Note: the PDK is modified. The flow below ran on ASAP7 with modified .lib files, in which the cells' delays, pin capacitances and power were randomly rescaled. The results are therefore not those of the original ASAP7. The other PDK files (.lef, .gds, wire RC) are unchanged.

<file path="src/rtl/uart_tx_arbiter_if.sv">
`default_nettype none
// ============================================================================
// Module   : uart_tx_arbiter_if
// Purpose  : Bundle of requester and uart_tx-core signals around the shared
//            UART transmitter arbiter. The "slave" modport is the arbiter.
//            The "master" modport is the surrounding system, meaning the
//            report formatters plus the uart_tx core.
// Revision : 1.0 - initial release
// ============================================================================
interface uart_tx_arbiter_if #(
  parameter int N = 3
);
  logic [N-1:0]   req;
  logic [8*N-1:0] req_data;
  logic [N-1:0]   req_last;
  logic [N-1:0]   req_ack;
  logic [N-1:0]   grant;
  logic           abort;
  logic           tx_start;
  logic [7:0]     tx_data;
  logic           tx_busy;
  logic           tx_done;

  modport master (
    output req, req_data, req_last, tx_busy, tx_done,
    input  req_ack, grant, abort, tx_start, tx_data
  );

  modport slave (
    input  req, req_data, req_last, tx_busy, tx_done,
    output req_ack, grant, abort, tx_start, tx_data
  );
endinterface
`default_nettype wire

</file>
<file path="src/rtl/uart_tx_arbiter.sv">
`default_nettype none
// ============================================================================
// Module   : uart_tx_arbiter
// Purpose  : Shares one uart_tx core between N report sources. A source owns
//            the transmitter for a whole message, which ends at the byte
//            flagged last. Ownership is revoked if the source stalls longer
//            than GAP_CYCLES. By default the next owner is picked round-robin.
//            Defining UART_ARB_FIXED_PRIO_EN selects the lowest requesting
//            index instead.
// Revision : 1.0 - initial release
// ============================================================================
module uart_tx_arbiter #(
  parameter int N          = 3,
  parameter int GAP_CYCLES = 16,
  parameter int PTR_W      = 3
) (
  input  logic             clk,
  input  logic             rst,
  uart_tx_arbiter_if.slave bus
);

  localparam int c_gap_w = $clog2(GAP_CYCLES + 1);
  localparam logic [c_gap_w-1:0] c_gap_last = c_gap_w'(GAP_CYCLES - 1);

  typedef enum logic [1:0] {
    S_IDLE = 2'd0,
    S_LOAD = 2'd1,
    S_WAIT = 2'd2
  } state_t;

  state_t             r_state;
  logic [PTR_W-1:0]   r_ptr;
  logic [PTR_W-1:0]   r_gidx;
  logic [N-1:0]       r_grant;
  logic [N-1:0]       r_ack;
  logic               r_start;
  logic               r_abort;
  logic [7:0]         r_data;
  logic               r_last;
  logic [c_gap_w-1:0] r_gap;

  logic               w_any;
  logic [PTR_W-1:0]   w_sel;
  logic [N-1:0]       w_sel_oh;
  logic               w_req_g;
  logic               w_last_g;
  logic [7:0]         w_data_g;
`ifndef UART_ARB_FIXED_PRIO_EN
  int                 w_dist;
  int                 w_best;
`endif

  // Pick the next owner among the active requests, in both index and one-hot form.
  always_comb begin
    w_any    = |bus.req;
    w_sel    = '0;
    w_sel_oh = '0;
`ifdef UART_ARB_FIXED_PRIO_EN
    for (int i = N - 1; i >= 0; i--) begin
      if (bus.req[i]) w_sel = PTR_W'(i);
    end
`else
    // Distance of index i from the slot just after the pointer, modulo N.
    // The smallest distance among the active requests wins.
    w_best = N;
    w_dist = 0;
    for (int i = 0; i < N; i++) begin
      w_dist = i + N - 1 - int'(r_ptr);
      if (w_dist >= N) w_dist = w_dist - N;
      if (bus.req[i] && (w_dist < w_best)) begin
        w_best = w_dist;
        w_sel  = PTR_W'(i);
      end
    end
`endif
    for (int i = 0; i < N; i++) begin
      w_sel_oh[i] = (w_sel == PTR_W'(i));
    end
  end

  // Use the one-hot grant as a mask to pick out the current owner's req, last flag and byte.
  always_comb begin
    w_req_g  = |(bus.req & r_grant);
    w_last_g = |(bus.req_last & r_grant);
    w_data_g = '0;
    for (int i = 0; i < N; i++) begin
      if (r_grant[i]) w_data_g = w_data_g | bus.req_data[8*i +: 8];
    end
  end

  // Message FSM. Every output is registered, and the pulse outputs default low each cycle.
  always_ff @(posedge clk or negedge rst) begin
    if (!rst) begin
      r_state <= S_IDLE;
      r_ptr   <= PTR_W'(N - 1);
      r_gidx  <= '0;
      r_grant <= '0;
      r_ack   <= '0;
      r_start <= 1'b0;
      r_abort <= 1'b0;
      r_data  <= 8'h00;
      r_last  <= 1'b0;
      r_gap   <= '0;
    end else begin
      r_ack   <= '0;
      r_start <= 1'b0;
      r_abort <= 1'b0;
      case (r_state)
        S_IDLE: begin
          if (w_any) begin
            r_grant <= w_sel_oh;
            r_gidx  <= w_sel;
            r_gap   <= '0;
            r_state <= S_LOAD;
          end
        end
        S_LOAD: begin
          if (w_req_g) begin
            // A byte that is ready but blocked by a busy core does not count toward the gap.
            if (!bus.tx_busy) begin
              r_data  <= w_data_g;
              r_start <= 1'b1;
              r_ack   <= r_grant;
              r_last  <= w_last_g;
              r_gap   <= '0;
              r_state <= S_WAIT;
            end
          end else if (r_gap == c_gap_last) begin
            r_abort <= 1'b1;
            r_grant <= '0;
            r_ptr   <= r_gidx;
            r_state <= S_IDLE;
          end else begin
            r_gap <= r_gap + c_gap_w'(1);
          end
        end
        S_WAIT: begin
          if (bus.tx_done) begin
            if (r_last) begin
              r_grant <= '0;
              r_ptr   <= r_gidx;
              r_state <= S_IDLE;
            end else begin
              r_state <= S_LOAD;
            end
          end
        end
        default: r_state <= S_IDLE;
      endcase
    end
  end

  assign bus.grant    = r_grant;
  assign bus.req_ack  = r_ack;
  assign bus.tx_start = r_start;
  assign bus.abort    = r_abort;
  assign bus.tx_data  = r_data;

endmodule
`default_nettype wire

</file>
<file path="src/flat_wrapper.sv">
// flat-port wrapper written by rule: the top's interface ports become plain ports
module uart_tx_arbiter_flat 
#(
  parameter int N          = 3,
  parameter int GAP_CYCLES = 16,
  parameter int PTR_W      = 3
)
  (clk, rst, bus_req, bus_req_data, bus_req_last, bus_tx_busy, bus_tx_done, bus_req_ack, bus_grant, bus_abort, bus_tx_start, bus_tx_data);
  uart_tx_arbiter_if #(.N(N)) bus_i ();
  input  logic clk;
  input  logic rst;
  input wire logic [$bits(bus_i.req)-1:0] bus_req;
  input wire logic [$bits(bus_i.req_data)-1:0] bus_req_data;
  input wire logic [$bits(bus_i.req_last)-1:0] bus_req_last;
  input wire logic [$bits(bus_i.tx_busy)-1:0] bus_tx_busy;
  input wire logic [$bits(bus_i.tx_done)-1:0] bus_tx_done;
  output wire logic [$bits(bus_i.req_ack)-1:0] bus_req_ack;
  output wire logic [$bits(bus_i.grant)-1:0] bus_grant;
  output wire logic [$bits(bus_i.abort)-1:0] bus_abort;
  output wire logic [$bits(bus_i.tx_start)-1:0] bus_tx_start;
  output wire logic [$bits(bus_i.tx_data)-1:0] bus_tx_data;
  assign bus_i.req = bus_req;
  assign bus_i.req_data = bus_req_data;
  assign bus_i.req_last = bus_req_last;
  assign bus_i.tx_busy = bus_tx_busy;
  assign bus_i.tx_done = bus_tx_done;
  assign bus_req_ack = bus_i.req_ack;
  assign bus_grant = bus_i.grant;
  assign bus_abort = bus_i.abort;
  assign bus_tx_start = bus_i.tx_start;
  assign bus_tx_data = bus_i.tx_data;
  uart_tx_arbiter #(.N(N), .GAP_CYCLES(GAP_CYCLES), .PTR_W(PTR_W)) u_core (.clk(clk), .rst(rst), .bus(bus_i));
endmodule
</file>
<file path="config.mk">
export PLATFORM = asap7
export DESIGN_NAME = uart_tx_arbiter_flat
export DESIGN_NICKNAME = d
export VERILOG_FILES = /design/src/rtl/uart_tx_arbiter_if.sv /design/src/rtl/uart_tx_arbiter.sv /design/src/flat_wrapper.sv
export SDC_FILE = /design/constraint.sdc
export NUM_CORES = 1
export LEC_CHECK = 0
export ABC_AREA = 1
export ABC_CLOCK_PERIOD_IN_PS = 150
export BC_NLDM_LIB_FILES = /design/modified/asap7sc7p5t_AO_RVT_FF_nldm_211120.lib /design/modified/asap7sc7p5t_INVBUF_RVT_FF_nldm_220122.lib /design/modified/asap7sc7p5t_OA_RVT_FF_nldm_211120.lib /design/modified/asap7sc7p5t_SIMPLE_RVT_FF_nldm_211120.lib /design/modified/asap7sc7p5t_SEQ_RVT_FF_nldm_220123.lib
export BUFFER_PORTS_ARGS = -buffer_cell BUFx3_ASAP7_75t_R
export CAP_MARGIN = 30
export CORE_ASPECT_RATIO = 0.5
export CORE_MARGIN = 2.5
export CORE_UTILIZATION = 40
export CORNER = BC
export CTS_BUF_LIST = BUFx4_ASAP7_75t_R BUFx8_ASAP7_75t_R BUFx16f_ASAP7_75t_R
export CTS_CLUSTER_SIZE = 28
export DETAILED_ROUTE_END_ITERATION = 7
export PLACE_DENSITY_LB_ADDON = 0.15
export SKIP_CTS_REPAIR_TIMING = 1
export SYNTH_ARGS = -nofsm -noshare
export SYNTH_HDL_FRONTEND = slang
export SYNTH_SLANG_ARGS = --single-unit
</file>
<file path="constraint.sdc">
# times in ps, capacitances in fF
create_clock -name clk -period 150 [get_ports clk]
set_clock_uncertainty 20 [all_clocks]
set_input_delay 7.5 -clock clk [delete_from_list [all_inputs] [get_ports clk]]
set_output_delay 7.5 -clock clk [all_outputs]
set_load 3 [all_outputs]
</file>
<file path="asap7_excerpts/config.mk">
# From asap7/config.mk (excerpt)
# A value set with ?= is a default, which the design's own settings replace.
export DONT_USE_CELLS          = *x1p*_ASAP7* *xp*_ASAP7*
export DONT_USE_CELLS          += SDF* ICG*
export PLACE_DENSITY ?= 0.60
export MIN_ROUTING_LAYER       ?= M2
export MIN_CLK_ROUTING_LAYER   ?= M4
export MAX_ROUTING_LAYER       ?= M7
</file>
<file path="asap7_excerpts/tech.lef">
# From asap7/lef/asap7_tech_1x_201209.lef (excerpt)
LAYER M2
  TYPE ROUTING ;
  DIRECTION HORIZONTAL ;
  WIDTH 0.018 ;
  PITCH 0.045 0.036 ;
END M2
LAYER M3
  TYPE ROUTING ;
  DIRECTION VERTICAL ;
  PITCH 0.036 ;
  WIDTH 0.018 ;
END M3
LAYER M4
  TYPE ROUTING ;
  DIRECTION HORIZONTAL ;
  PITCH 0.048 ;
  WIDTH 0.024 ;
END M4
LAYER M5
  TYPE ROUTING ;
  DIRECTION VERTICAL ;
  PITCH 0.048 ;
  WIDTH 0.024 ;
END M5
LAYER M6
  TYPE ROUTING ;
  DIRECTION HORIZONTAL ;
  PITCH 0.064 ;
  WIDTH 0.032 ;
END M6
LAYER M7
  TYPE ROUTING ;
  DIRECTION VERTICAL ;
  PITCH 0.064 ;
  WIDTH 0.032 ;
  TYPE ROUTING ;
  DIRECTION VERTICAL ;
END M7
# From asap7/lef/asap7sc7p5t_28_R_1x_220121a.lef (excerpt)
SITE asap7sc7p5t
  CLASS CORE ;
  SIZE 0.054 BY 0.270 ;
END asap7sc7p5t
</file>
<file path="asap7_excerpts/setRC.tcl">
# From asap7/setRC.tcl (excerpt)
# kohm/um and fF/um, for estimates until the routed wires are extracted.
set_layer_rc -layer M2 -resistance 4.62311E-02 -capacitance 1.84542E-01
set_layer_rc -layer M3 -resistance 3.63251E-02 -capacitance 1.53955E-01
set_layer_rc -layer M4 -resistance 2.03083E-02 -capacitance 1.89434E-01
set_layer_rc -layer M5 -resistance 1.93005E-02 -capacitance 1.71593E-01
set_layer_rc -layer M6 -resistance 1.18619E-02 -capacitance 1.76146E-01
set_layer_rc -layer M7 -resistance 1.25311E-02 -capacitance 1.47030E-01
set_wire_rc -signal -resistance 3.23151E-02 -capacitance 1.73323E-01
set_wire_rc -clock -resistance 5.13971E-02 -capacitance 1.44549E-01
</file>
<file path="asap7_excerpts/modified/cells.lib">
/* modified .lib (not the original values) */
/* An excerpt, not the whole library; the values are the modified ones that the flow read. It holds,
   for a selection of cell families, the type with the most instances after synthesis of run 1. Some
   cells of the worst setup path after synthesis of run 1 are included. Some of that path's arcs
   have their delay table, with only the index points near the path's slews and loads. Further
   tables are examples, with their first few index points only. All files have the units and
   conditions of the first. Everything else is left out. */
/* /design/modified/asap7sc7p5t_AO_RVT_FF_nldm_211120.lib (modified) */
library (asap7sc7p5t_AO_RVT_FF_nldm_211120) {
  delay_model : table_lookup;
  capacitive_load_unit (1,ff);
  leakage_power_unit : "1pW";
  time_unit : "1ps";
  voltage_unit : "1V";
  nom_voltage : 0.77;
  lu_table_template (delay_template_7x7_x1) {
    variable_1 : input_net_transition;
    variable_2 : total_output_net_capacitance;
  }
  power_lut_template (power_template_7x7_x1) {
    variable_1 : input_transition_time;
    variable_2 : total_output_net_capacitance;
  }
  cell (AOI21x1_ASAP7_75t_R) {
    area : 0.11664;
    leakage_power () {
      value : 106.646;
    }
    pin (Y) {
      direction : output;
      function : "(!A1 * !B) + (!A2 * !B)";
      timing () {
        related_pin : "A2";
        timing_sense : negative_unate;
        timing_type : combinational;
        cell_rise (delay_template_7x7_x1) {
          index_1 ("5, 10");
          index_2 ("0.36, 0.72");
          values ( \
            "4.1038, 4.69709", \
            "4.81464, 5.44079" \
          );
        }
      }
      internal_power () {
        related_pin : "B";
        when : "(!A1 * !A2)";
        rise_power (power_template_7x7_x1) {
          index_1 ("5, 10, 20");
          index_2 ("0.36, 0.72");
          values ( \
            "0.201376, 0.204341", \
            "0.197987, 0.199632", \
            "0.200619, 0.201207" \
          );
        }
      }
    }
    pin (A1) {
      direction : input;
      capacitance : 1.23979;
    }
    pin (A2) {
      direction : input;
      capacitance : 1.08977;
    }
    pin (B) {
      direction : input;
      capacitance : 1.24162;
    }
  }
}
/* /design/modified/asap7sc7p5t_INVBUF_RVT_FF_nldm_220122.lib (modified) */
library (asap7sc7p5t_INVBUF_RVT_FF_nldm_211120) {
  lu_table_template (delay_template_7x7_x1) {
    variable_1 : input_net_transition;
    variable_2 : total_output_net_capacitance;
  }
  cell (BUFx2_ASAP7_75t_R) {
    area : 0.0729;
    leakage_power () {
      value : 101.765;
    }
    pin (Y) {
      direction : output;
      function : "A";
      timing () {
        related_pin : "A";
        timing_sense : positive_unate;
        timing_type : combinational;
        cell_rise (delay_template_7x7_x1) {
          index_1 ("5, 10, 20");
          index_2 ("1.44, 2.88, 5.76");
          values ( \
            "11.1647, 13.1768, 16.7448", \
            "12.5062, 14.5133, 18.0834", \
            "14.8837, 16.8782, 20.4393" \
          );
        }
      }
    }
    pin (A) {
      direction : input;
      capacitance : 0.421241;
    }
  }
  cell (INVx1_ASAP7_75t_R) {
    area : 0.04374;
    leakage_power () {
      value : 35.8778;
    }
    pin (Y) {
      direction : output;
      function : "!A";
    }
    pin (A) {
      direction : input;
      capacitance : 0.533298;
    }
  }
  cell (INVx2_ASAP7_75t_R) {
    area : 0.05832;
    pin (Y) {
      direction : output;
      function : "!A";
      timing () {
        related_pin : "A";
        timing_sense : negative_unate;
        timing_type : combinational;
        cell_fall (delay_template_7x7_x1) {
          index_1 ("10, 20, 40, 80");
          index_2 ("1.44, 2.88, 5.76");
          values ( \
            "4.19168, 5.7752, 8.36745", \
            "5.27088, 7.38424, 10.6133", \
            "6.61479, 9.47085, 13.7823", \
            "8.1729, 11.9619, 17.6921" \
          );
        }
      }
    }
    pin (A) {
      direction : input;
      capacitance : 1.02995;
    }
  }
}
/* /design/modified/asap7sc7p5t_OA_RVT_FF_nldm_211120.lib (modified) */
library (asap7sc7p5t_OA_RVT_FF_nldm_211120) {
  lu_table_template (delay_template_7x7_x1) {
    variable_1 : input_net_transition;
    variable_2 : total_output_net_capacitance;
  }
  cell (OAI21x1_ASAP7_75t_R) {
    area : 0.11664;
    leakage_power () {
      value : 170.329;
    }
    pin (Y) {
      direction : output;
      function : "(!A1 * !A2) + (!B)";
      timing () {
        related_pin : "A1";
        timing_sense : negative_unate;
        timing_type : combinational;
        cell_rise (delay_template_7x7_x1) {
          index_1 ("5, 10, 20");
          index_2 ("0.72, 1.44, 2.88");
          values ( \
            "6.93793, 8.68144, 12.0548", \
            "8.30786, 10.024, 13.4077", \
            "10.5941, 12.7168, 16.3413" \
          );
        }
      }
    }
    pin (A1) {
      direction : input;
      capacitance : 0.879839;
    }
    pin (A2) {
      direction : input;
      capacitance : 0.766033;
    }
    pin (B) {
      direction : input;
      capacitance : 0.979012;
    }
  }
}
/* /design/modified/asap7sc7p5t_SIMPLE_RVT_FF_nldm_211120.lib (modified) */
library (asap7sc7p5t_SIMPLE_RVT_FF_nldm_250407) {
  lu_table_template (delay_template_7x7) {
    variable_1 : input_net_transition;
    variable_2 : total_output_net_capacitance;
  }
  power_lut_template (power_template_7x7) {
    variable_1 : input_transition_time;
    variable_2 : total_output_net_capacitance;
  }
  cell (AND3x1_ASAP7_75t_R) {
    area : 0.08748;
    cell_leakage_power : 87.6959;
    leakage_power () {
      value : 87.6959;
    }
    pin (Y) {
      direction : output;
      function : "(A * B * C)";
      timing () {
        related_pin : "A";
        timing_sense : positive_unate;
        timing_type : combinational;
        cell_rise (delay_template_7x7) {
          index_1 ("5, 10, 20");
          index_2 ("0.72, 1.44, 2.88");
          values ( \
            "12.1861, 14.1667, 17.5486", \
            "13.1577, 15.1272, 18.5039", \
            "15.0834, 17.0633, 20.4506" \
          );
        }
      }
    }
    pin (A) {
      direction : input;
      capacitance : 0.476925;
    }
    pin (B) {
      direction : input;
      capacitance : 0.447086;
    }
    pin (C) {
      direction : input;
      capacitance : 0.471154;
    }
  }
  cell (NAND2x1_ASAP7_75t_R) {
    area : 0.08748;
    cell_leakage_power : 104.423;
    leakage_power () {
      value : 104.423;
    }
    pin (Y) {
      direction : output;
      function : "(!A) + (!B)";
      timing () {
        related_pin : "A";
        timing_sense : negative_unate;
        timing_type : combinational;
        cell_fall (delay_template_7x7) {
          index_1 ("10, 20, 40");
          index_2 ("1.44, 2.88, 5.76");
          values ( \
            "5.89823, 8.03952, 12.2443", \
            "6.87761, 9.3217, 13.6896", \
            "8.20174, 11.1473, 16.1334" \
          );
        }
      }
      timing () {
        related_pin : "B";
        timing_sense : negative_unate;
        timing_type : combinational;
        cell_rise (delay_template_7x7) {
          index_1 ("10, 20");
          index_2 ("1.44, 2.88");
          values ( \
            "7.1398, 10.0009", \
            "9.2448, 12.4307" \
          );
        }
      }
      internal_power () {
        related_pin : "B";
        rise_power (power_template_7x7) {
          index_1 ("5, 10, 20");
          index_2 ("0.72, 1.44, 2.88");
          values ( \
            "0.287481, 0.31431, 0.338857", \
            "0.2622, 0.285476, 0.31255", \
            "0.253262, 0.267187, 0.285868" \
          );
        }
      }
    }
    pin (A) {
      direction : input;
      capacitance : 0.798445;
    }
    pin (B) {
      direction : input;
      capacitance : 0.799607;
    }
  }
  cell (NOR2x1_ASAP7_75t_R) {
    area : 0.08748;
    cell_leakage_power : 53.6713;
    leakage_power () {
      value : 53.6713;
    }
    pin (Y) {
      direction : output;
      function : "(!A * !B)";
    }
    pin (A) {
      direction : input;
      capacitance : 0.893341;
    }
    pin (B) {
      direction : input;
      capacitance : 0.905436;
    }
  }
  cell (NOR2x2_ASAP7_75t_R) {
    area : 0.1458;
    pin (Y) {
      direction : output;
      function : "(!A * !B)";
      timing () {
        related_pin : "B";
        timing_sense : negative_unate;
        timing_type : combinational;
        cell_rise (delay_template_7x7) {
          index_1 ("10, 20");
          index_2 ("2.88, 5.76");
          values ( \
            "6.41827, 8.98075", \
            "8.06553, 11.0818" \
          );
        }
      }
    }
    pin (A) {
      direction : input;
      capacitance : 1.72881;
    }
    pin (B) {
      direction : input;
      capacitance : 1.8258;
    }
  }
  cell (OR2x2_ASAP7_75t_R) {
    area : 0.08748;
    pin (Y) {
      direction : output;
      function : "(A) + (B)";
      timing () {
        related_pin : "A";
        timing_sense : positive_unate;
        timing_type : combinational;
        cell_fall (delay_template_7x7) {
          index_1 ("10, 20, 40");
          index_2 ("1.44, 2.88, 5.76");
          values ( \
            "12.2862, 13.9802, 16.8098", \
            "13.8283, 15.523, 18.3494", \
            "16.2018, 17.953, 20.8565" \
          );
        }
      }
    }
    pin (A) {
      direction : input;
      capacitance : 0.459295;
    }
    pin (B) {
      direction : input;
      capacitance : 0.457634;
    }
  }
  cell (OR4x1_ASAP7_75t_R) {
    area : 0.10206;
    cell_leakage_power : 101.069;
    leakage_power () {
      value : 101.069;
    }
    pin (Y) {
      direction : output;
      function : "(A) + (B) + (C) + (D)";
    }
    pin (A) {
      direction : input;
      capacitance : 0.525544;
    }
    pin (B) {
      direction : input;
      capacitance : 0.490916;
    }
    pin (C) {
      direction : input;
      capacitance : 0.489867;
    }
    pin (D) {
      direction : input;
      capacitance : 0.504354;
    }
  }
  cell (TIEHIx1_ASAP7_75t_R) {
    area : 0.04374;
    cell_leakage_power : 1.08971;
    leakage_power () {
      value : 1.08971;
    }
    pin (H) {
      direction : output;
      function : "1";
    }
  }
  cell (XOR2x2_ASAP7_75t_R) {
    area : 0.16038;
    cell_leakage_power : 233.426;
    leakage_power () {
      value : 233.426;
    }
    pin (Y) {
      direction : output;
      function : "(A * !B) + (!A * B)";
      timing () {
        related_pin : "A";
        timing_sense : non_unate;
        timing_type : combinational;
        cell_rise (delay_template_7x7) {
          index_1 ("5, 10, 20");
          index_2 ("1.44, 2.88");
          values ( \
            "16.6643, 18.5294", \
            "17.7229, 19.5909", \
            "19.5638, 21.4334" \
          );
        }
      }
    }
    pin (A) {
      direction : input;
      capacitance : 0.995826;
    }
    pin (B) {
      direction : input;
      capacitance : 1.08174;
    }
  }
}
/* /design/modified/asap7sc7p5t_SEQ_RVT_FF_nldm_220123.lib (modified) */
library (asap7sc7p5t_SEQ_RVT_FF_nldm_220123) {
  lu_table_template (delay_template_7x7) {
    variable_1 : input_net_transition;
    variable_2 : total_output_net_capacitance;
  }
  power_lut_template (passive_power_template_7x1) {
    variable_1 : input_transition_time;
  }
  cell (DFFASRHQNx1_ASAP7_75t_R) {
    area : 0.37908;
    leakage_power () {
      value : 204.018;
    }
    pin (QN) {
      direction : output;
      function : "IQN";
      timing () {
        related_pin : "CLK";
        timing_sense : non_unate;
        timing_type : rising_edge;
        cell_rise (delay_template_7x7) {
          index_1 ("5, 10");
          index_2 ("0.72, 1.44, 2.88");
          values ( \
            "31.0329, 33.9997, 38.8965", \
            "32.3056, 35.2808, 40.1801" \
          );
        }
      }
    }
    pin (CLK) {
      direction : input;
      capacitance : 0.457868;
      internal_power () {
        when : "(!D * !RESETN * !SETN * !QN)";
        rise_power (passive_power_template_7x1) {
          index_1 ("5, 10, 20");
          values ( \
            "0.25422, 0.250542, 0.246979" \
          );
        }
      }
    }
    pin (D) {
      direction : input;
      capacitance : 0.56732;
    }
    pin (RESETN) {
      direction : input;
      capacitance : 0.730647;
    }
    pin (SETN) {
      direction : input;
      capacitance : 1.05966;
    }
    ff (IQN,IQNN) {
      clear : "!SETN";
      clocked_on : "CLK";
      next_state : "!D";
      preset : "!RESETN";
    }
  }
}
</file>
(results with the modified .lib)
=== Cells and area after synthesis of run 1, for the excerpt's cell types ===
{| class="wikitable"
|+ Instances and area
! cell !! count !! total area (um2)
|-
| INVx1 || 31 || 1.356
|-
| DFFASRHQNx1 || 28 || 10.614
|-
| AOI21x1 || 22 || 2.566
|-
| NAND2x1 || 20 || 1.750
|-
| NOR2x1 || 20 || 1.750
|-
| NOR2x2 || 8 || 1.166
|-
| BUFx2 || 4 || 0.292
|-
| INVx2 || 4 || 0.233
|-
| AND3x1 || 3 || 0.262
|-
| XOR2x2 || 2 || 0.321
|-
| OAI21x1 || 2 || 0.233
|-
| OR4x1 || 2 || 0.204
|-
| OR2x2 || 1 || 0.087
|-
| TIEHIx1 || 1 || 0.044
|-
| types not in the excerpt (12) || 51 || 6.926
|-
| all cells || 199 || 27.804
|}

=== Cell delays on the worst setup path before layout of run 1 ===
Ideal clock, no wire load.

* Kind: register -> register
* Launch clock arrival: 0.0 ps

{| class="wikitable"
|+ Arcs
! cell !! arc !! edge in and out !! input transition (ps) !! load capacitance (fF) !! cell delay (ps) !! output arrival (ps)
|-
| DFFASRHQNx1 || CLK to QN || rise to rise || 0.0 || 2.63 || 36.7 || 36.7
|-
| INVx2 || A to Y || rise to fall || 21.7 || 4.66 || 9.6 || 46.4
|-
| NOR2x2 || B to Y || fall to rise || 12.0 || 3.64 || 7.4 || 53.8
|-
| INVx2 || A to Y || rise to fall || 11.3 || 5.50 || 8.4 || 62.2
|-
| NAND2x1 || B to Y || fall to rise || 11.7 || 2.75 || 10.1 || 72.4
|-
| NAND2x1 || A to Y || rise to fall || 15.8 || 2.69 || 8.5 || 80.8
|-
| OR2x2 || A to Y || fall to fall || 11.4 || 2.18 || 13.4 || 94.2
|-
| AOI21x1 || A2 to Y || fall to rise || 6.9 || 0.57 || 4.7 || 98.9
|}

* Arrival time: 98.9 ps
* Required time: 117.7 ps
* Path slack: 18.8 ps

(results with the modified .lib)
==> results of run 1 <==
-- cells by family after synthesis --
kind of cell | count (synthesis)
AND/OR/NAND/NOR | 67
other | 1
AO/OA/AOI/OAI | 57
buffers and inverters | 43
XOR/XNOR | 3
flip-flops | 28
-- registers in the layout, indices dropped and copies added (netlist names), 2 cells and up --
signal	count
u_core.bus.tx_data	8
u_core.r_ptr	2
u_core.bus.req_ack	3
u_core.r_gap	5
u_core.r_state	2
u_core.r_gidx	2
u_core.bus.grant	3
-- area by class of cell --
type	instances	area share, %
Tap cell	42	2.97
Clock inverter	1	0.141
Sequential cell	28	25.8
Multi-Input combinational cell	127	35.1
Tie cell	28	2.97
Timing Repair Buffer	150	28.5
Inverter	35	3.86
Clock buffer	3	0.743
-- Yosys cell counts (3+ instances only) --
cell	instances	area, um^2
AND3x1	3	0.262
NOR2x2	8	1.17
DFFASRHQNx1	28	10.6
AO21x2	9	0.919
INVx2	4	0.233
NOR3x1	7	1.12
INVx1	31	1.36
AO21x1	13	1.14
AO22x1	9	1.18
NOR2x1	20	1.75
NAND2x1	20	1.75
AOI21x1	22	2.57
BUFx2	4	0.292
-- worst min-delay path, stage by stage --
cell	delay [ps]
BUFx2	8
BUFx2	9
BUFx2	10
BUFx3	9
BUFx2	29
-- worst min path at each step --
stage	slack [ps]	cells past startpoint	endpoint
2_1_floorplan	-34	0	u_core.r_ptr[1]
4_1_cts	-43	1	u_core.bus.tx_data[6]
3_3_place_gp	-6	1	u_core.bus.tx_data[6]
6_report	-4	5	u_core.bus.tx_data[4]
5_1_grt	2	6	u_core.bus.tx_start
3_5_place_dp	-5	1	u_core.bus.tx_data[6]
-- where the power goes --
group / leakage, uW / switching (uW) / internal (uW) / total [uW]
sequential: 0.00329 / 82.1 / 307 / 389
clock: 0.000303 / 80.4 / 46.5 / 127
combinational: 0.0215 / 616 / 522 / 1140
-- through the flow --
| step | util (%) | area [um^2] | power, uW | std cells |
|---|---|---|---|---|
| floorplan | - | 29.0 | 1210 | 226 |
| global placement | 50.9 | 33.8 | 1370 | 314 |
| detailed placement | 50.9 | 33.8 | 1370 | 314 |
| CTS | 51.5 | 34.2 | 1500 | 318 |
| global route | 62.0 | 41.2 | 1730 | 414 |
| finish | 62.0 | 41.2 | 1650 | 414 |
-- layer usage --
layer	global-route usage, %	up-vias	part of all wire [%]
M1	-	954	-
M2	8.53	1251	36
M3	7.50	100	50
M4	1.67	34	7.1
M5	2.07	2	7.4
M6	0	0	0
M7	0	-	0
==> metrics.txt, run 1 <==
Ys Warns=1; DIE HEIGHT=10.9 um; post-synthesis adder-cell area fraction=0%; P&R area growth vs syn=48.2%; drt initial violations=50; Crit-path slowest cell=DFFASRHQNx1; Critical Path Sink=bus_grant[1]; R2R depth=7; CTS tree=built; via-per-instance ratio=5.65; gr ovfl total=0; DP HPWL=490 um; total number of vias=2,341; main combinational cell family by area after synthesis=simple AND/OR/NAND/NOR gates; die area=~180 um^2; clock root cell=BUFx4; critical path startpoint category=flop; capture point of the worst reg-to-reg path=u_core.bus.tx_data[0]; later-pin clock latency in the skew report=36 ps; initial core utilization=a little over two fifths; sequential cell area=between 10 and 15 um^2; PnR worst setup slack=4.51 ps; f_max=6.87 GHz; sequential fraction of the synthesis area=38.2%; final RePlAce weighted congestion=0.524; R2R Setup Slk=6 ps; outcome=finished with violations; Layout Nets=407; worst-path fanout max=11; setup TNS=0 ps; Critical Path RT=123 ps; commonest non-fill, non-tap cell in the layout=BUFx2; die width=16.8 um; endpoints failing setup=0; M2 Routed Length=241 um; DR DRC count=0; IO Port Bufs=49; Core Area=66.4 um^2; M3 routed WL=337 um; Synth Register Bits=28; CP dominant cell by count=BUFx3; Slew Viols, Final=0; critical path class=reg -> out; final hold violation count=5; critical path capture point type=output port; Hold WS=-3.92 ps; DR WL/cell=1.64 um; Setup WS pre-CTS=13.3 ps; layout cell share with drive strength beyond 1=49.5%; pwr/cell area=40,100 nW/um^2; max-cap check violation count=0; CTS Buf Count=3; count of different cell masters after synthesis=26; vias in the first global route=1,917; CP Depth=3; Leak=~0.025 uW; Largest stage delay, worst path=about 39 ps; fill count=372; IO Count=50; syn_area_per_cell=0.140 um^2; drt total wl=678 um; largest net degree at the start of global routing=29; compound-gate portion of the synthesized area=23.0%; routed wl M4=48 um; Clk pin slew, worst setup/hold paths=20 ps; reg-to-reg startpoint=u_core.bus.grant[2]; RSZ-0062 raised after global routing=false; drt pass-1 iters=4; share of async-settable or async-resettable flops after synthesis=100%; simple-gate share of the synthesized area=27.3%; FP Rows=21; footprint of the multi-input gates=~14 um^2; Mapped Cells=199; crit-path cells=INVx1, BUFx3, BUFx3; Netlist Area Pre-Place=~28 um^2; Period Utilization, post-route=a little over nine tenths; Tightest Pin Transition=92.1 ps; violations in the final reports=hold timing; clk buf depth=2; ANT cells=0; Peak VDD IR=12.2 mV; most frequent cells in the layout=BUFx2 (94), BUFx3 (56), INVx1 (31); ys flop type=DFFASRHQNx1; fin crit period=145 ps; first-pass GRT wire length=953 um; Clock Sinks=28; post-route ant nets=0; cell family with most CP delay=buffers and inverters; crit path from=u_core.bus.grant[1]; H-tree depth=1; WP data arrival=118 ps; Hold Crit Class=in -> async; xor and xnor fraction of the mapped netlist area=between 1.5 and 2%; Rel. slew slack=around 71%; gr usage total=4.03%; WP buf/inv=3
Power figures use the tool's default switching activity.
==> run 2, diff against run 1 <==
Settings changed: CORE_UTILIZATION 40 to 55.
(results with the modified .lib)
==> run 2 against run 1 <==
  * The flow still finishes with violations (hold timing)
  * Register-to-register slack got worse by 4 ps
  * Clock-buffer cell count increased by 1
  * Routed wire length increased by 28%
  * Critical endpoint unchanged
  * Via count increased by 11%
  * Sequential cell count unchanged
  * Sequential power increased by 2%
==> metrics.txt, run 2 (synthesis gave the netlist of run 1 again) <==
Core Area=between 40 and 50 um^2; Rel. slew slack=72.2%; dpl cell area=roughly 34 um^2; WP buf/inv=3; outcome=finished with violations; max-cap check violation count=0; routed wl M4=85 um; clk buf depth=2; total number of vias=2,593; P_sw=around 840 uW; Layout Nets=409; endpoints failing setup=0; gr usage total=under 10%; Hold WS=-5.01 ps; DR DRC count=0; Largest stage delay, worst path=~40 ps; fin crit period=around 150 ps; fin area=41.4 um^2; final hold violation count=3; critical path class=reg -> out; Clk pin slew, worst setup/hold paths=19 ps; R2R depth=7; max FFs per register=8; die area=151 um^2; largest net degree at the start of global routing=29; WP data arrival=121 ps; P&R area growth vs syn=48.9%; pwr/cell area=42,500 nW/um^2; CP dominant cell by count=BUFx3; Crit-path slowest cell=DFFASRHQNx1; die width=15.1 um; cell family with most CP delay=buffers and inverters; Slew Viols, Final=0; clock root cell=BUFx4; later-pin clock latency in the skew report=36 ps; DP HPWL=495 um; Int Pwr=922 uW; initial core utilization=60.6%; M2 Routed Length=257 um; R2R Setup Slk=2 ps; vias in the first global route=1,952; capture point of the worst reg-to-reg path=u_core.bus.tx_data[7]; most frequent cells in the layout=BUFx2 (96), BUFx3 (56), INVx1 (31); Tightest Pin Transition=89.1 ps; M3 routed WL=~460 um; setup TNS=0 ps; Net Sw Frac=47.6%; via-per-instance ratio=6.36; fill count=145; drt total wl=866 um; Period Utilization, post-route=99.3%; drt initial violations=85; critical path startpoint category=flop; Leak=roughly 0.026 uW; crit-path cells=INVx1, BUFx3, BUFx3; IO Count=50; gr ovfl total=0; Clk pwr share=10.5%; Critical Path RT=123 ps; layout cell share with drive strength beyond 1=49.7%; post-route ant nets=0; Comb power frac=67.1%; f_max=6.71 GHz; Peak VDD IR=16.6 mV; worst-path fanout max=11; IO Port Bufs=49; final RePlAce weighted congestion=~0.53; first-pass GRT wire length=931 um; CTS tree=built; violations in the final reports=hold timing; reg-to-reg startpoint=u_core.r_state[1]; DR WL/cell=~2.1 um; critical path capture point type=output port; commonest non-fill, non-tap cell in the layout=BUFx2; CTS Buf Count=3; ANT cells=0; sequential share of power=22.4%; FP Rows=17; drt pass-1 iters=4; DIE HEIGHT=10.0 um; H-tree depth=1; Clock Sinks=28; Hold Crit Class=in -> async
## run 2: cell types whose count changed in the layout (fill, tap and decap cells not counted), sizes merged
cell	before	now
BUF	153	156
INV	36	35
## run 2: per-stage QoR
stage	hold WS, ps	instances	power, uW	utilization, %	setup WS, ps
floorplan	-34.2	226	1210	-	18.8
global placement	-5.25	306	1360	73.3	15.6
detailed placement	-5.27	306	1380	73.3	12.8
CTS	-42.8	310	1560	74.6	1.69
global route	0.549	408	1810	90.3	-0.895
finish	-5.01	408	1760	90.3	1.07
## run 2: worst max-delay path by stage
stage | cells after the start | slack, ps | from | end
2_1_floorplan | 7 | 19 | u_core.r_state[1] | u_core.r_ptr[1]
3_5_place_dp | 7 | 13 | u_core.r_state[1] | u_core.r_ptr[0]
4_1_cts | 3 | 2 | u_core.bus.grant[1] | bus_grant[1]
5_1_grt | 7 | -0.9 | u_core.r_state[1] | u_core.bus.tx_data[7]
3_3_place_gp | 7 | 16 | u_core.r_state[1] | u_core.r_ptr[0]
6_report | 3 | 1 | u_core.bus.grant[1] | bus_grant[1]
## run 2: metal layers
layer	global-route usage (%)	share of wire, %	up-vias
M2	9.39	30	1369
M1	-	-	958
M7	0	0	-
M4	1.78	9.8	43
M3	9.26	53	213
M6	0	0	4
M5	2.56	7.0	6
## run 2: cell type report
type	instances	area [um^2]	share of cell area, %
Multi-Input combinational cell	127	14.4	34.9
Sequential cell	28	10.6	25.6
Inverter	35	1.59	3.84
Clock buffer	4	0.627	1.51
Tie cell	28	1.22	2.96
Tap cell	34	0.991	2.40
Timing Repair Buffer	152	11.9	28.7
## run 2: worst min-delay path: cells and delay by family
family	cells	cell delay (ps)
buf+inv	5	66
## run 2: power by group through the flow
stage               Sequential [uW]  Combinational (uW)  Clock (uW)
CTS                             391                 982         186
floorplan                       385                 830           0
global route                    400                1230         189
finish                          395                1180         185
global placement                394                 963           0
detailed placement              397                 978           0
==> run 3, diff against run 2 <==
Settings changed: ABC_AREA 1 to default, CORE_UTILIZATION 55 to 53.
(results with the modified .lib)
==> run 3 against run 2 <==
  * The run ends with setup timing unresolved
  * Sequential power is 6.3% lower
  * Sequential share of layout area is 3.0 points higher
  * First-iteration DRC count is 14% higher
==> metrics.txt, run 3 <==
critical path class=reg -> reg; P&R area growth vs syn=64.6%; drt pass-1 iters=4; critical path startpoint category=flop; Pwr Total=1520 uW; final hold violation count=0; post-route insts no fill=366; Layout Nets=369; Netlist Area Pre-Place=22.5 um^2; drt total wl=861 um; initial core utilization=57.1%; Peak VDD IR=13.3 mV; Period Utilization, post-route=102%; crit-path cells=OA222x2, OR3x2, INVx2, OR3x2, OAI21x1; most frequent cells in the layout=BUFx2 (95), BUFx3 (56), DFFASRHQNx1 (28), TIEHIx1 (28), INVx1 (26); critical path capture point type=flop; max FFs per register=8; final design utilization=approximately 94%; share of async-settable or async-resettable flops after synthesis=100%; sequential fraction of the synthesis area=between 40% and 50%; Synth Register Bits=28; commonest non-fill, non-tap cell in the layout=BUFx2; R2R depth=5; f_max=6.54 GHz; post-synthesis adder-cell area fraction=0%; CTS Buf Count=3; first-pass GRT wire length=between 800 and 900 um; Hold Crit Class=in -> reg; die width=roughly 14 um; worst-path fanout max=13; HP Start=bus_req_last[2]; endpoints failing setup=4; Int Pwr=914 uW; die area=137 um^2; dominant cell type by area after synthesis=DFFASRHQNx1; largest net degree at the start of global routing=29; Largest stage delay, worst path=around 36 ps; sequential share of power=24.3%; CTS tree=built; FP Rows=16; DP HPWL=449 um; count leader, synth=DFFASRHQNx1; compound-gate portion of the synthesized area=25.7%; drt initial violations=97; ANT cells=0; Critical Path RT=155 ps; via-per-instance ratio=6.83; violations in the final reports=setup timing; DR DRC count=0; footprint of the multi-input gates=approximately 9.9 um^2; gr ovfl total=0; sequential cell area=10.6 um^2; CP dominant cell by count=OR3x2; syn_area_per_cell=0.146 um^2; post-route ant nets=0; Net Sw Frac=between 40 and 50%; count of different cell masters after synthesis=26; clock root cell=BUFx4; layout cell share with drive strength beyond 1=62.3%; ys flop type=DFFASRHQNx1; Clk pin slew, worst setup/hold paths=19 ps; Slew Viols, Final=0; IO Port Bufs=49; PnR worst setup slack=-3.01 ps; outcome=finished with violations; Yosys top cell area share=47.2%; fin crit period=153 ps; largest cells by area after synthesis=DFFASRHQNx1 (47%), AO222x2 (7.8%), OA21x2 (7.3%); total number of vias=around 2,500; Mapped Cells=154; P_sw=610 uW; Clock Sinks=28; capture point of the worst reg-to-reg path=u_core.r_gap[0]; Rel. slew slack=about three quarters; Placed Instances=267; Tightest Pin Transition=82.2 ps; final RePlAce weighted congestion=0.539; Leak=around 0.025 uW; reg-to-reg startpoint=u_core.bus.grant[0]; top cells by count, synth=DFFASRHQNx1 (28), INVx1 (26), OA21x2 (16), AO222x2 (10), OR2x2 (10); H-tree depth=1; WP data arrival=158 ps; Comb power frac=63.7%; fill count=just under 90; pwr/cell area=just over 40,000 nW/um^2; Hold Path Sink=u_core.r_last; Crit-path slowest cell=DFFASRHQNx1; simple-gate share of the synthesized area=18.3%; worst hold path depth=6; DR WL/cell=2.35 um; Core Area=39.4 um^2; vias in the first global route=approximately 1,600; main combinational cell family by area after synthesis=compound AO/OA/AOI/OAI gates; xor and xnor fraction of the mapped netlist area=0%; R2R Setup Slk=-3 ps; clk buf depth=2; max-cap check violation count=0; IO Count=50; Ys Warns=1; setup TNS=-4.94 ps; Clk pwr share=12.0%; DIE HEIGHT=about 9.6 um; later-pin clock latency in the skew report=36 ps; gr usage total=between 4 and 5%
## run 3: power groups by stage
stage / registers (uW) / logic (uW) / clock network, uW
after detailed placement: 371 / 806 / 0
after floorplan: 373 / 582 / 0
final: 370 / 971 / 183
after global routing: 374 / 1000 / 189
after CTS: 366 / 810 / 180
after global placement: 369 / 799 / 0
## run 3: worst max-delay path by stage
| stage | startpoint | to | slack [ps] | cells after the start |
|---|---|---|---|---|
| floorplan | u_core.r_gap[0] | u_core.r_gap[0] | 0.7 | 6 |
| global placement | u_core.bus.grant[0] | u_core.r_gap[0] | 9 | 5 |
| detailed placement | u_core.bus.grant[2] | u_core.r_gap[0] | 7 | 5 |
| CTS | u_core.bus.grant[1] | bus_grant[1] | -0.4 | 4 |
| global route | u_core.bus.grant[0] | u_core.r_gap[0] | -3 | 5 |
| finish | u_core.bus.grant[0] | u_core.r_gap[0] | -3 | 5 |
## run 3: final cells by class
type | count | share of cell area, %
clock buffers | 4 | 1.69
inverters | 28 | 3.38
multi-input cells | 90 | 26.7
flip-flops and latches | 28 | 28.7
well taps | 32 | 2.52
tie cells | 28 | 3.31
repair buffers | 156 | 33.7
## run 3: cells by family after synthesis
family | Yosys count
buffers and inverters | 35
other | 1
AND/OR/NAND/NOR | 43
flip-flops | 28
AO/OA/AOI/OAI | 47
## run 3: routing by layer
metal | GRT usage, % | routed length, um
M7 | 0 | 0
M5 | 1.70 | 59
M3 | 9.26 | 437
M6 | 0 | 0
M2 | 9.48 | 243
M4 | 2.24 | 121
## run 3: through the flow
step / area, um^2 / hold slack (ps) / setup slack [ps]
6_report: 37.0 / 5.02 / -3.01
2_1_floorplan: 23.7 / -34.2 / 0.683
3_5_place_dp: 29.3 / -6.79 / 7.16
4_1_cts: 29.9 / -44.2 / -0.440
3_3_place_gp: 29.3 / -6.74 / 9.32
5_1_grt: 37.0 / 4.58 / -3.50
## run 3: critical path: cells and delay by family (launching register included)
family	cells	cell delay (ps)
compound gates	2	38
simple gates	2	34
buf+inv	1	10
flops	1	36
